## config.mk

```make
export PLATFORM = asap7
export DESIGN_NAME = dram_lane_gather
export DESIGN_NICKNAME = d
export VERILOG_FILES = /design/src/rtl/dram_pkg.sv /design/src/rtl/dram_strobe_edge.sv /design/src/rtl/dram_lane_gather.sv
export SDC_FILE = /design/constraint.sdc
export NUM_CORES = 1
export LEC_CHECK = 0
export ABC_AREA = 1
export BUFFER_PORTS_ARGS = -buffer_cell BUFx2_ASAP7_75t_R
export CORE_MARGIN = 1
export CORE_UTILIZATION = 41
export CORNER = TC
export DETAILED_ROUTE_END_ITERATION = 8
export GPL_TIMING_DRIVEN = 0
export PLACE_DENSITY_LB_ADDON = 0.12
export SLEW_MARGIN = 10
export SYNTH_ARGS = -nofsm -noshare
export SYNTH_HDL_FRONTEND = slang
export SYNTH_SLANG_ARGS = --single-unit
```

## constraint.sdc

```tcl
# times in ps, capacitances in fF
create_clock -name clk -period 630 [get_ports clk]
set_input_delay 94.5 -clock clk [delete_from_list [all_inputs] [get_ports clk]]
set_output_delay 94.5 -clock clk [all_outputs]
set_load 1 [all_outputs]
```

## src/rtl/dram_pkg.sv

```systemverilog
// Shared types and constants for the DRAM lane gather/scatter block.
//   LANES        number of byte lanes per word
//   MODE_RD/WR   latched transfer direction
//   lane_state_e next lane the sequence expects (IDLE means en1 expected)
package dram_pkg;

    localparam int unsigned LANES = 4;

    localparam logic MODE_RD = 1'b0;
    localparam logic MODE_WR = 1'b1;

    // Encoding matches the lane index an in-order event must carry.
    typedef enum logic [1:0] {
        IDLE  = 2'd0,
        LANE2 = 2'd1,
        LANE3 = 2'd2,
        LANE4 = 2'd3
    } lane_state_e;

    function automatic lane_state_e state_after(input logic [1:0] lane);
        case (lane)
            2'd0:    return LANE2;
            2'd1:    return LANE3;
            2'd2:    return LANE4;
            default: return IDLE;
        endcase
    endfunction

    function automatic logic [1:0] lane_expected(input lane_state_e st);
        return st;
    endfunction

endpackage

```

## src/rtl/dram_strobe_edge.sv

```systemverilog
// Rising-edge detector for the four lane strobes.
//   clk, rst  clock and asynchronous active-high reset
//   en        strobe vector {en4, en3, en2, en1}
//   rise      per-lane rising edge this cycle
//   onehot    exactly one lane rose
//   multi     more than one lane rose
import dram_pkg::*;

module dram_strobe_edge (
    input  logic             clk,
    input  logic             rst,
    input  logic [LANES-1:0] en,
    output logic [LANES-1:0] rise,
    output logic             onehot,
    output logic             multi
);

    logic [LANES-1:0] en_q;

    always_ff @(posedge clk or posedge rst) begin
        if (rst) begin
            en_q <= '0;
        end else begin
            en_q <= en;
        end
    end

    always_comb begin
        rise   = en & ~en_q;
        // Clearing the lowest set bit leaves something only if 2+ bits were set.
        multi  = (rise & (rise - 1'b1)) != '0;
        onehot = (rise != '0) && !multi;
    end

endmodule

```

## src/rtl/dram_lane_gather.sv

```systemverilog
// Memory-side responder to the DRAM address sequencer's lane strobes.
// Reads gather one byte per strobe into a word for the MAC datapath; stores
// scatter a result word into four single-cycle byte writes.
//   clk, rst     clock and asynchronous active-high reset
//   write_en     1 = store, 0 = read (latched on the en1 event)
//   en1..en4     lane strobes; only rising edges count
//   dram_rdata   byte at the current DRAM address
//   store_word   word to store, lane0 in the low byte
//   dram_wdata   byte to write, valid while dram_we is high
//   dram_we      one-cycle write pulse per stored lane
//   word_out     gathered word, valid while word_valid is high
//   word_valid   word_out holds an unconsumed word
//   word_ready   consumer accepts word_out
//   overrun      pulse: an unconsumed word was overwritten
//   seq_err      pulse: strobe protocol violation
// Optional feature: define SEQ_CHECK_EN to enable strobe-order checking and
// seq_err; without it seq_err stays 0 and out-of-order lanes are accepted.
import dram_pkg::*;

module dram_lane_gather #(
    parameter int unsigned BYTE_W        = 8,
    parameter int unsigned RD_SAMPLE_DLY = 0
) (
    input  logic                clk,
    input  logic                rst,
    input  logic                write_en,
    input  logic                en1,
    input  logic                en2,
    input  logic                en3,
    input  logic                en4,
    input  logic [BYTE_W-1:0]   dram_rdata,
    input  logic [4*BYTE_W-1:0] store_word,
    output logic [BYTE_W-1:0]   dram_wdata,
    output logic                dram_we,
    output logic [4*BYTE_W-1:0] word_out,
    output logic                word_valid,
    input  logic                word_ready,
    output logic                overrun,
    output logic                seq_err
);

    localparam int unsigned WORD_W = 4 * BYTE_W;

    logic [LANES-1:0] rise;
    logic             rise_one;
    logic             rise_multi;

    dram_strobe_edge u_edge (
        .clk    (clk),
        .rst    (rst),
        .en     ({en4, en3, en2, en1}),
        .rise   (rise),
        .onehot (rise_one),
        .multi  (rise_multi)
    );

    lane_state_e         state_q;
    logic                mode_q;
    logic [WORD_W-1:0]   wbuf_q;
    logic [3*BYTE_W-1:0] asm_q;
    logic                pend_q;
    logic [1:0]          pend_lane_q;

    logic [1:0]        evt_lane;
    logic              evt;
    logic              start;
    logic              lane_acc;
    logic              abort;
    logic              rd_req;
    logic              wr_req;
    logic [BYTE_W-1:0] wr_byte;
    logic              cap_v;
    logic [1:0]        cap_lane;

    always_comb begin
        evt_lane = 2'd0;
        for (int k = 0; k < LANES; k++) begin
            if (rise[k]) begin
                evt_lane = 2'(k);
            end
        end

        evt   = rise_one && !rise_multi;
        start = evt && (evt_lane == 2'd0);

`ifdef SEQ_CHECK_EN
        lane_acc = evt && (evt_lane != 2'd0) && (state_q != IDLE) &&
                   (evt_lane == lane_expected(state_q)) && (write_en == mode_q);
        abort    = rise_multi || (evt && (evt_lane != 2'd0) && !lane_acc);
`else
        lane_acc = evt && (evt_lane != 2'd0) && (state_q != IDLE);
        abort    = 1'b0;
`endif

        rd_req  = (start && (write_en == MODE_RD)) || (lane_acc && (mode_q == MODE_RD));
        wr_req  = (start && (write_en == MODE_WR)) || (lane_acc && (mode_q == MODE_WR));
        // Lane0 comes straight from store_word since wbuf loads on the same edge.
        wr_byte = start ? store_word[BYTE_W-1:0] : wbuf_q[int'(evt_lane)*BYTE_W +: BYTE_W];

        if (RD_SAMPLE_DLY == 0) begin
            cap_v    = rd_req;
            cap_lane = evt_lane;
        end else begin
            cap_v    = pend_q;
            cap_lane = pend_lane_q;
        end
    end

    always_ff @(posedge clk or posedge rst) begin
        if (rst) begin
            state_q     <= IDLE;
            mode_q      <= MODE_RD;
            wbuf_q      <= '0;
            asm_q       <= '0;
            pend_q      <= 1'b0;
            pend_lane_q <= 2'd0;
            word_out    <= '0;
            word_valid  <= 1'b0;
            overrun     <= 1'b0;
            seq_err     <= 1'b0;
            dram_we     <= 1'b0;
            dram_wdata  <= '0;
        end else begin
            dram_we <= wr_req;
            if (wr_req) begin
                dram_wdata <= wr_byte;
            end
            seq_err     <= abort;
            overrun     <= 1'b0;
            pend_q      <= rd_req;
            pend_lane_q <= evt_lane;

            if (abort) begin
                state_q <= IDLE;
            end else if (start) begin
                state_q <= LANE2;
                mode_q  <= write_en;
                if (write_en == MODE_WR) begin
                    wbuf_q <= store_word;
                end
            end else if (lane_acc) begin
                state_q <= state_after(evt_lane);
            end

            // A completing word wins over a pure accept; with ready high the
            // old word is consumed on this same edge, so no overrun.
            if (cap_v && (cap_lane == 2'd3)) begin
                word_out   <= {dram_rdata, asm_q};
                word_valid <= 1'b1;
                overrun    <= word_valid && !word_ready;
            end else begin
                if (cap_v) begin
                    asm_q[int'(cap_lane)*BYTE_W +: BYTE_W] <= dram_rdata;
                end
                if (word_valid && word_ready) begin
                    word_valid <= 1'b0;
                end
            end
        end
    end

endmodule

```

## asap7_excerpts/config.mk

```make
# From asap7/config.mk (excerpt)
# The design's config.mk overrides what is set with ?=.
export DONT_USE_CELLS          = *x1p*_ASAP7* *xp*_ASAP7*
export DONT_USE_CELLS          += SDF* ICG*
export PLACE_DENSITY ?= 0.60
export MIN_ROUTING_LAYER       ?= M2
export MIN_CLK_ROUTING_LAYER   ?= M4
export MAX_ROUTING_LAYER       ?= M7
```

## asap7_excerpts/tech.lef

```lef
# From asap7/lef/asap7_tech_1x_201209.lef (excerpt)
LAYER M2
  TYPE ROUTING ;
  DIRECTION HORIZONTAL ;
  WIDTH 0.018 ;
  PITCH 0.045 0.036 ;
END M2
LAYER M3
  TYPE ROUTING ;
  DIRECTION VERTICAL ;
  PITCH 0.036 ;
  WIDTH 0.018 ;
END M3
LAYER M4
  TYPE ROUTING ;
  DIRECTION HORIZONTAL ;
  PITCH 0.048 ;
  WIDTH 0.024 ;
END M4
LAYER M5
  TYPE ROUTING ;
  DIRECTION VERTICAL ;
  PITCH 0.048 ;
  WIDTH 0.024 ;
END M5
LAYER M6
  TYPE ROUTING ;
  DIRECTION HORIZONTAL ;
  PITCH 0.064 ;
  WIDTH 0.032 ;
END M6
LAYER M7
  TYPE ROUTING ;
  DIRECTION VERTICAL ;
  PITCH 0.064 ;
  WIDTH 0.032 ;
  TYPE ROUTING ;
  DIRECTION VERTICAL ;
END M7
# From asap7/lef/asap7sc7p5t_28_R_1x_220121a.lef (excerpt)
SITE asap7sc7p5t
  CLASS CORE ;
  SIZE 0.054 BY 0.270 ;
END asap7sc7p5t
```

## asap7_excerpts/setRC.tcl

```tcl
# From asap7/setRC.tcl (excerpt)
# kohm/um and fF/um, for estimates until the routed wires are extracted.
set_layer_rc -layer M2 -resistance 4.62311E-02 -capacitance 1.84542E-01
set_layer_rc -layer M3 -resistance 3.63251E-02 -capacitance 1.53955E-01
set_layer_rc -layer M4 -resistance 2.03083E-02 -capacitance 1.89434E-01
set_layer_rc -layer M5 -resistance 1.93005E-02 -capacitance 1.71593E-01
set_layer_rc -layer M6 -resistance 1.18619E-02 -capacitance 1.76146E-01
set_layer_rc -layer M7 -resistance 1.25311E-02 -capacitance 1.47030E-01
set_wire_rc -signal -resistance 3.23151E-02 -capacitance 1.73323E-01
set_wire_rc -clock -resistance 5.13971E-02 -capacitance 1.44549E-01
```

## asap7_excerpts/cells.lib

```liberty
/* Excerpt of the cell library that the flow read, with its values unchanged. Cells: for some kinds
   of gate, the type with the most total area after synthesis of run 1. Some cells of the worst
   setup path after layout of run 1 are included. Some of that path's arcs have their delay table,
   in full. All files have the units and conditions of the first. Everything else is left out. */
/* asap7/lib/NLDM/asap7sc7p5t_AO_RVT_TT_nldm_211120.lib.gz */
library (asap7sc7p5t_AO_RVT_TT_nldm_211120) {
  delay_model : table_lookup;
  capacitive_load_unit (1,ff);
  leakage_power_unit : "1pW";
  time_unit : "1ps";
  voltage_unit : "1V";
  nom_temperature : 25;
  nom_voltage : 0.7;
  operating_conditions (PVT_0P7V_25C) {
    process : 1;
    temperature : 25;
    voltage : 0.7;
  }
  cell (AO21x1_ASAP7_75t_R) {
    area : 0.08748;
    leakage_power () {
      value : 121.333;
    }
    pin (Y) {
      direction : output;
      function : "(A1 * A2) + (B)";
    }
    pin (A1) {
      direction : input;
      capacitance : 0.556025;
    }
    pin (A2) {
      direction : input;
      capacitance : 0.57002;
    }
    pin (B) {
      direction : input;
      capacitance : 0.570737;
    }
  }
}
/* asap7/lib/NLDM/asap7sc7p5t_INVBUF_RVT_TT_nldm_220122.lib.gz */
library (asap7sc7p5t_INVBUF_RVT_TT_nldm_211120) {
  lu_table_template (delay_template_7x7_x1) {
    variable_1 : input_net_transition;
    variable_2 : total_output_net_capacitance;
  }
  cell (BUFx3_ASAP7_75t_R) {
    area : 0.08748;
    pin (Y) {
      direction : output;
      function : "A";
      timing () {
        related_pin : "A";
        timing_sense : positive_unate;
        timing_type : combinational;
        cell_rise (delay_template_7x7_x1) {
          index_1 ("5, 10, 20, 40, 80, 160, 320");
          index_2 ("1.44, 2.88, 5.76, 11.52, 23.04, 46.08, 92.16");
          values ( \
            "15.3359, 17.743, 21.9643, 29.8402, 45.2127, 75.7325, 136.685", \
            "17.108, 19.5031, 23.7218, 31.6066, 46.9681, 77.5072, 138.462", \
            "20.3993, 22.7706, 26.961, 34.7612, 50.1283, 80.6707, 141.619", \
            "25.6271, 28.069, 32.3295, 40.228, 55.5787, 85.9752, 146.954", \
            "32.6833, 35.2581, 39.5581, 47.4627, 62.842, 93.3083, 154.336", \
            "41.9449, 44.8229, 49.3642, 57.2867, 72.6131, 103.187, 164.469", \
            "53.6869, 56.99, 62.0785, 70.2437, 85.4655, 115.86, 176.886" \
          );
        }
      }
    }
    pin (A) {
      direction : input;
      capacitance : 0.62959;
    }
  }
  cell (INVx1_ASAP7_75t_R) {
    area : 0.04374;
    leakage_power () {
      value : 51.1588;
    }
    pin (Y) {
      direction : output;
      function : "!A";
    }
    pin (A) {
      direction : input;
      capacitance : 0.619928;
    }
  }
}
/* asap7/lib/NLDM/asap7sc7p5t_OA_RVT_TT_nldm_211120.lib.gz */
library (asap7sc7p5t_OA_RVT_TT_nldm_211120) {
  cell (OAI21x1_ASAP7_75t_R) {
    area : 0.11664;
    leakage_power () {
      value : 140.085;
    }
    pin (Y) {
      direction : output;
      function : "(!A1 * !A2) + (!B)";
    }
    pin (A1) {
      direction : input;
      capacitance : 1.1124;
    }
    pin (A2) {
      direction : input;
      capacitance : 0.952497;
    }
    pin (B) {
      direction : input;
      capacitance : 1.25069;
    }
  }
}
/* asap7/lib/NLDM/asap7sc7p5t_SEQ_RVT_TT_nldm_220123.lib */
library (asap7sc7p5t_SEQ_RVT_TT_nldm_220123) {
  cell (DFFASRHQNx1_ASAP7_75t_R) {
    area : 0.37908;
    leakage_power () {
      value : 288.555;
    }
    pin (QN) {
      direction : output;
      function : "IQN";
    }
    pin (CLK) {
      direction : input;
      capacitance : 0.462899;
    }
    pin (D) {
      direction : input;
      capacitance : 0.561679;
    }
    pin (RESETN) {
      direction : input;
      capacitance : 0.73979;
    }
    pin (SETN) {
      direction : input;
      capacitance : 1.07945;
    }
    ff (IQN,IQNN) {
      clear : "!SETN";
      clocked_on : "CLK";
      next_state : "!D";
      preset : "!RESETN";
    }
  }
}
/* asap7/lib/NLDM/asap7sc7p5t_SIMPLE_RVT_TT_nldm_211120.lib.gz */
library (asap7sc7p5t_SIMPLE_RVT_TT_nldm_211120) {
  lu_table_template (delay_template_7x7_x1) {
    variable_1 : input_net_transition;
    variable_2 : total_output_net_capacitance;
  }
  cell (AND3x1_ASAP7_75t_R) {
    area : 0.08748;
    pin (Y) {
      direction : output;
      function : "(A * B * C)";
      timing () {
        related_pin : "A";
        timing_sense : positive_unate;
        timing_type : combinational;
        cell_rise (delay_template_7x7_x1) {
          index_1 ("5, 10, 20, 40, 80, 160, 320");
          index_2 ("0.72, 1.44, 2.88, 5.76, 11.52, 23.04, 46.08");
          values ( \
            "21.9032, 25.6856, 32.1542, 43.9193, 66.7778, 112.209, 202.934", \
            "23.199, 27.0287, 33.423, 45.264, 68.1175, 113.545, 204.27", \
            "26.0651, 29.7847, 36.242, 48.0587, 70.9473, 116.391, 207.117", \
            "30.938, 34.7693, 41.3084, 53.1461, 75.9972, 121.454, 212.187", \
            "37.527, 41.366, 47.9587, 60.032, 83.1851, 128.678, 219.423", \
            "46.8281, 50.8046, 57.4809, 69.4922, 92.6312, 138.593, 229.408", \
            "59.5596, 63.9331, 70.9588, 83.0421, 106.127, 151.84, 243.007" \
          );
        }
      }
    }
    pin (A) {
      direction : input;
      capacitance : 0.589755;
    }
    pin (B) {
      direction : input;
      capacitance : 0.553015;
    }
    pin (C) {
      direction : input;
      capacitance : 0.55229;
    }
  }
  cell (NAND2x1_ASAP7_75t_R) {
    area : 0.08748;
    leakage_power () {
      value : 91.2355;
    }
    pin (Y) {
      direction : output;
      function : "(!A) + (!B)";
    }
    pin (A) {
      direction : input;
      capacitance : 0.990183;
    }
    pin (B) {
      direction : input;
      capacitance : 0.990331;
    }
  }
  cell (NAND2x2_ASAP7_75t_R) {
    area : 0.1458;
    pin (Y) {
      direction : output;
      function : "(!A) + (!B)";
      timing () {
        related_pin : "A";
        timing_sense : negative_unate;
        timing_type : combinational;
        cell_rise (delay_template_7x7_x1) {
          index_1 ("5, 10, 20, 40, 80, 160, 320");
          index_2 ("1.44, 2.88, 5.76, 11.52, 23.04, 46.08, 92.16");
          values ( \
            "10.308, 13.3441, 19.0595, 30.568, 53.4593, 99.1586, 190.513", \
            "12.0015, 14.9962, 20.89, 32.3737, 55.2773, 100.898, 192.259", \
            "15.6461, 18.69, 24.5359, 36.0475, 58.9927, 104.532, 195.885", \
            "21.1904, 25.2834, 32.0861, 43.7188, 66.3631, 112.205, 203.298", \
            "28.903, 34.6813, 43.8463, 58.3173, 81.7271, 126.992, 217.873", \
            "40.2223, 47.9293, 60.3941, 80.5302, 110.895, 157.637, 248.58", \
            "56.9282, 67.1518, 84.3181, 111.403, 153.341, 214.891, 310.729" \
          );
        }
      }
    }
    pin (A) {
      direction : input;
      capacitance : 1.92205;
    }
    pin (B) {
      direction : input;
      capacitance : 2.03952;
    }
  }
}
```

---- Use of the excerpt's cells after synthesis of run 1 ----
cells by type
  cell                           count  area of all instances (um^2)
  DFFASRHQNx1                    106    40.182
  NAND2x1                        131    11.460
  OAI21x1                        57     6.648
  AO21x1                         51     4.461
  INVx1                          102    4.461
  AND3x1                         25     2.187
  NAND2x2                        5      0.729
  BUFx3                          7      0.612
  types not in the excerpt (13)  121    11.824
  total                          605    82.567

---- Cell delays on the worst setup path of the routed design of run 1 ----
Extracted parasitics: loads include the wires, and delays are computed at the effective capacitance, not at the whole load.
start of the path
  path kind ............................... register to register
  clock arrival at the launching flip-flop .. 66.4 ps
arc by arc
  cell         timing arc  transitions   wire delay to the input (ps)  slew at the input (ps)  load capacitance (fF)  cell delay (ps)  arrival at the output (ps)
  DFFASRHQNx1  CLK -> QN   rise -> fall  0.0                           31.3                    2.00                   69.8             136.2
  NAND2x2      A -> Y      fall -> rise  0.2                           32.5                    13.37                  43.7             180.1
  NAND2x2      B -> Y      rise -> fall  1.1                           70.0                    3.43                   21.8             202.9
  NOR2x1       B -> Y      fall -> rise  0.3                           27.1                    2.07                   20.1             223.3
  AND3x1       A -> Y      rise -> rise  0.3                           26.4                    0.98                   28.9             252.6
  BUFx3        A -> Y      rise -> rise  0.1                           15.1                    11.01                  31.5             284.2
  INVx3        A -> Y      rise -> fall  0.7                           38.6                    4.19                   16.6             301.5
  AOI21x1      A1 -> Y     fall -> rise  0.3                           19.5                    7.92                   41.4             343.1
  BUFx3        A -> Y      rise -> rise  0.3                           80.9                    11.35                  46.7             390.2
  NAND2x1      B -> Y      rise -> fall  0.7                           40.3                    1.33                   16.3             407.2
  NAND2x1      B -> Y      fall -> rise  0.1                           19.0                    0.75                   13.1             420.4
end of the path
  data arrival time ....................... 420.5 ps
  data required time ...................... 680.3 ps
  slack ................................... 259.8 ps

==> out/results.ini, run 1 <==
[min_path]
holdCritStartpoint = en3
whs_path_depth = 1
min_path_type = in2reg
hold_end = u_edge.en_q[2]

[cts]
clkLatencyLatePin_ps = 69
path_clk_slew_ps = 32
postCtsSetupRepairBufs = 0
cts_resized = 0
clk_path_buf_depth = 2
cts.htree.levels = 3
holdBufCountCts = 0
cts-root-buf = BUFx4
numCtsBuffers = 9
cts_num_sinks = 106
cts_tree = built

[place]
port_buffers = 89
dp_hpwl_um = 1290
dp_cells = 905
gp_congestion = 0.538

[timing]
setup_violations = 0
relSlewSlack_pct = 60.8
timing.final.crit_share_pct = 58.8
worst_pin_slew_ps = 126
fmax_ghz = 2.70
drv_slew = 0
period_minus_slack_ps = 370
tns_ps = 0
hold_viol = 0
clock-skew-final_ps = 5.27
rsz0062_at_grt = no

[worst_setup_path]
cp_cell_sequence = NAND2x2, NAND2x2, NOR2x1, AND3x1, BUFx3, INVx3, AOI21x1, BUFx3, NAND2x1, NAND2x1
critPathLaunchType = flip-flop
worstRegToRegCells = 10
reg2reg_slack_ps = 260
endpoint_kind = flip-flop
critPathMaxStageDelay_ps = 70
crit_arrival_ps = 420
cp.required_ps = 680
r2r_start = u_edge.en_q[3]
cp_num_buf_inv = 3
cp_slowest_cell = DFFASRHQNx1
critPathKind = reg2reg
critPathTopFamily = simple AND/OR/NAND/NOR gates
rr_endpoint = word_out[26]
crit_fanout = 10

[route]
dr.pass1.iters = 3
drc = 0
via_per_inst = 6.08
wl_m4_um = 108
wire_per_inst_um = 1.85
ant_nets = 0
finalWirelength_um = 1700
vias = 5596
drtIter0Drc = 78
m3_length_um = 888
wl_m2_um = 639

[global_route]
gr-total-overflow = 0
grt_max_degree = 50
grtUsageTotal_pct = 8.21
grt_pass1_vias = 5549
grt_pass1_wl_um = 2760

[layout]
antenna_cells = 0
drive_gt1_share_pct = 18.7
syn_to_final_growth_pct = 20.2
layout_commonest_cell = NAND2x1
fillers = 1105
final_nets = 860
instances_no_fill = 921
final_cell_mix = 131 x NAND2x1, 111 x BUFx2, 106 x DFFASRHQNx1, 106 x TIEHIx1, 101 x INVx1

[floorplanning]
num_rows = 52
dieArea_um2 = 262
core_area_um2 = 199
die_w_um = 16.2
fp.dieH_um = 16.2
initial_core_util_pct = 41.6
ios = 92

[logic_synthesis]
synth_seq_area_share_pct = 48.7
synth-seq-cells = 106
synth_flop_cell = DFFASRHQNx1
syn_inst = 605
async_flop_share_pct = 100
synth_area_per_cell_um2 = 0.136
synth_warnings = 1
netlist_area_um2 = 82.6
synth_cell_types = 21

[run]
drv_cap = 0

[run_status]
status = finished clean

[power]
p_per_area_nw_per_um2 = 6870
leakagePower_nw = 61.7
ir_drop_v = 0.00163

==> sequential cells by signal (all words and copies together) (netlist names) <==
register	count
asm_q	24
dram_wdata	8
dram_we	1
mode_q	1
overrun	1
state_q	2
u_edge.en_q	4
wbuf_q	32
word_out	32
word_valid	1
==> how the worst max path moves through the flow <==
stage,from,end,slack (ps),depth (start not counted)
finish,u_edge.en_q[3],word_out[26],260,10
global route,u_edge.en_q[3],word_out[15],246,10
CTS,u_edge.en_q[3],word_out[26],259,10
detailed placement,en4,word_out[3],215,11
global placement,rst,word_out[17],156,2
floorplan,rst,asm_q[0],253,1
==> per-layer routing <==
layer | global-route usage (%) | vias up
M4 | 2.08 | 58
M1 | - | 2163
M7 | 0 | -
M2 | 17.7 | 3138
M6 | 0 | 0
M5 | 2.71 | 2
M3 | 17.5 | 235
==> power by group <==
group          internal, mW  leakage (nW)  switching [mW]
Clock                0.0420          2.13          0.0687
Combinational         0.115          42.0           0.163
Sequential            0.269          17.5          0.0236
==> cells by family (layout without fill, tap and decap cells) <==
| family | Yosys count | in the layout | synth area share (%) |
|---|---|---|---|
| AO/OA/AOI/OAI | 138 | 138 | 17.7 |
| XOR/XNOR | 2 | 2 | 0.388 |
| buffers and inverters | 134 | 241 | 8.32 |
| flip-flops | 106 | 106 | 48.7 |
| other | 2 | 107 | 0.106 |
| AND/OR/NAND/NOR | 223 | 223 | 24.8 |
==> through the flow <==
| step | worst slack (ps) | cell area [µm²] | utilization, % | hold slack (ps) | power, mW |
|---|---|---|---|---|---|
| after floorplan | 253 | 87.2 | - | 66.4 | 0.511 |
| after global placement | 156 | 96.7 | 48.7 | 66.2 | 0.576 |
| after detailed placement | 215 | 97.5 | 49.1 | 66.6 | 0.580 |
| after CTS | 259 | 99.2 | 49.9 | 22.6 | 0.688 |
| after global routing | 246 | 99.2 | 49.9 | 19.8 | 0.713 |
| final | 260 | 99.2 | 49.9 | 24.6 | 0.682 |
==> cells in the mapped netlist, types with 2 or more instances <==
cell | number | share of area, %
NOR2x1 | 46 | 4.9
XNOR2x2 | 2 | 0.39
NAND3x1 | 9 | 1.7
NAND2x2 | 5 | 0.88
BUFx3 | 7 | 0.74
AO21x1 | 51 | 5.4
AND3x1 | 25 | 2.6
NAND2x1 | 131 | 14
OR3x1 | 2 | 0.21
DFFASRHQNx1 | 106 | 49
INVx2 | 2 | 0.14
AND2x2 | 4 | 0.42
AOI21x1 | 29 | 4.1
BUFx2 | 22 | 1.9
OAI21x1 | 57 | 8.1
INVx1 | 102 | 5.4
==> cell type report <==
class / instances / area (µm²) / share of cell area, %
well taps: 104 / 3.03 / 3.06
multi-input cells: 363 / 35.4 / 35.7
clock buffers: 11 / 1.30 / 1.31
tie cells: 107 / 4.68 / 4.72
plain buffers: 29 / 2.22 / 2.23
clock inverters: 5 / 0.437 / 0.441
inverters: 105 / 4.69 / 4.73
repair buffers: 91 / 7.25 / 7.30
flip-flops and latches: 106 / 40.2 / 40.5
Note: power is estimated with default switching activity, not from simulation.
==> run 2, diff against run 1 <==
clock period = 360 ps   (was 630 ps; I/O delays follow)
==> run 2 against run 1 <==
- register-to-register slack lost 240 ps
- critical path depth grew 1
- flip-flop and latch count is the same
- clock-buffer cell count is the same
==> out/results.ini, run 2 (same netlist as run 1, synthesis figures left out) <==
[layout]
regArea_um2 = 40.2  ; unchanged
final_nets = 876  ; +1.9%
largestRegisters = wbuf_q: 32 flops, word_out: 32 flops, asm_q: 24 flops
antenna_cells = 0  ; unchanged
instances_no_fill = 937  ; +1.7%
final_cell_mix = 130 x NAND2x1, 120 x BUFx2, 106 x DFFASRHQNx1, 106 x TIEHIx1, 101 x INVx1
postLayoutCellArea_um2 = 101  ; +1.4%
layout_commonest_cell = NAND2x1
multiInputGateArea_um2 = 35.5  ; +0.16%
drive_gt1_share_pct = 20.4  ; +1.7 points
fillers = 1118  ; +1.2%
syn_to_final_growth_pct = 21.8

[timing]
rsz0062_at_grt = no
hold_viol = 0  ; unchanged
holdWs_ps = 4.55  ; -20.0 ps
setup_violations = 0  ; unchanged
relSlewSlack_pct = 60.9  ; +0.13 points
worst_pin_slew_ps = 125  ; -0.416 ps
tns_ps = 0  ; unchanged
timing.final.crit_share_pct = 95.3  ; +36 points
drv_slew = 0  ; unchanged
period_minus_slack_ps = 343  ; -27.3 ps
clock-skew-final_ps = 4.52  ; -0.752 ps
fmax_ghz = 2.92  ; +8.0%

[route]
wl_m4_um = 114  ; +5.6%
ant_nets = 0  ; unchanged
finalWirelength_um = 1710  ; +0.35%
m3_length_um = 901  ; +1.5%
vias = 5648  ; +0.93%
wire_per_inst_um = 1.82  ; -1.4%
via_per_inst = 6.03  ; -0.79%
drtIter0Drc = 72  ; -7.7%
dr.pass1.iters = 3  ; unchanged
wl_m2_um = 635  ; -0.63%
drc = 0  ; unchanged

[cts]
cts_num_sinks = 106  ; unchanged
path_clk_slew_ps = 31  ; about the same
clk_path_buf_depth = 2  ; unchanged
cts-root-buf = BUFx4
cts_tree = built
numCtsBuffers = 9  ; unchanged
cts.htree.levels = 3  ; unchanged
clkLatencyLatePin_ps = 68  ; about the same

[global_route]
grtUsageTotal_pct = 8.23  ; +0.024 points
gr-total-overflow = 0  ; unchanged
grt_max_degree = 50  ; unchanged
grt_pass1_vias = 5588  ; +0.70%
grt_pass1_wl_um = 2770  ; +0.40%

[place]
dp_hpwl_um = 1290  ; unchanged
dp_cells = 905  ; unchanged
port_buffers = 89  ; unchanged
placed_area_um2 = 97.5  ; unchanged
gp_congestion = 0.538  ; unchanged

[worst_setup_path]
endpoint_kind = flip-flop
critPathLaunchType = flip-flop
cp.required_ps = 409  ; -271 ps
critPathKind = reg2reg
crit_fanout = 10  ; unchanged
crit_arrival_ps = 392  ; -28 ps

[power]
ir_drop_v = 0.00286  ; +75%
leakagePower_nw = 63.7  ; +3.4%
finalPower_mw = 1.20  ; +76%
p_per_area_nw_per_um2 = 11900  ; +73%

[floorplanning]
num_rows = 52  ; unchanged
ios = 92  ; unchanged
dieArea_um2 = 262  ; unchanged
fp.dieH_um = 16.2  ; unchanged
initial_core_util_pct = 41.6  ; unchanged
core_area_um2 = 199  ; unchanged
die_w_um = 16.2  ; unchanged

[run_status]
status = finished clean

[run]
drv_cap = 0  ; unchanged

[min_path]
min_path_type = in2reg

[run 2: power by group]
| part | switching (mW) | internal (mW) | total [mW] |
|---|---|---|---|
| combinational | 0.287 | 0.204 | 0.491 |
| clock | 0.121 | 0.0735 | 0.194 |
| sequential | 0.0413 | 0.471 | 0.512 |
[run 2: through the flow]
step	utilization, %	setup slack, ps
floorplan	-	23.7
global placement	48.7	-73.7
detailed placement	49.1	-14.1
CTS	50.3	1.18
global route	50.6	2.02
finish	50.6	17.1
[run 2: metal layers]
metal	vias up	track usage [%]	share of wire, %
M7	-	0	0
M6	0	0	0
M2	3161	17.8	37
M5	2	2.53	3.2
M1	2195	-	-
M3	234	17.7	53
M4	56	2.05	6.7
[run 2: area by class of cell]
type,count,share of cell area [%]
Sequential cell,106,39.9
Multi-Input combinational cell,363,35.3
Timing Repair Buffer,107,8.52
Inverter,105,4.67
Tie cell,107,4.65
Tap cell,104,3.01
Buffer,29,2.20
Clock buffer,11,1.29
Clock inverter,5,0.435
[run 2: timing repair]
item | 4_1_cts | 5_1_grt
gates resized for setup | 0 | 1
hold buffers | 6 | 3
setup endpoints to repair | 38 | 38
setup buffers | 2 | 5
pin swaps | 1 | 1
endpoints found under the hold margin | 31 | 3
[run 2: worst paths after layout]
| check | from | cells after the start | to | slack, ps |
|---|---|---|---|---|
| hold reg to reg | word_out[14] | 3 | word_out[14] | 64 |
| min in group asynchronous | rst | 3 | overrun | 12 |
| setup reg to reg | u_edge.en_q[1] | 11 | asm_q[12] | 17 |
| hold / removal | store_word[5] | 2 | wbuf_q[5] | 5 |
| max in group asynchronous | rst | 5 | u_edge.en_q[0] | 239 |
| setup / recovery | u_edge.en_q[1] | 11 | asm_q[12] | 17 |
[run 2: critical path, cell delays in order (launching register included)]
cell	delay, ps
DFFASRHQNx1	63
NAND2x1	28
INVx1	26
NOR2x1	21
INVx1	12
NAND2x1	19
NOR2x2	22
AOI21x1	21
BUFx3	37
BUFx3	39
OAI21x1	15
NAND2x1	17
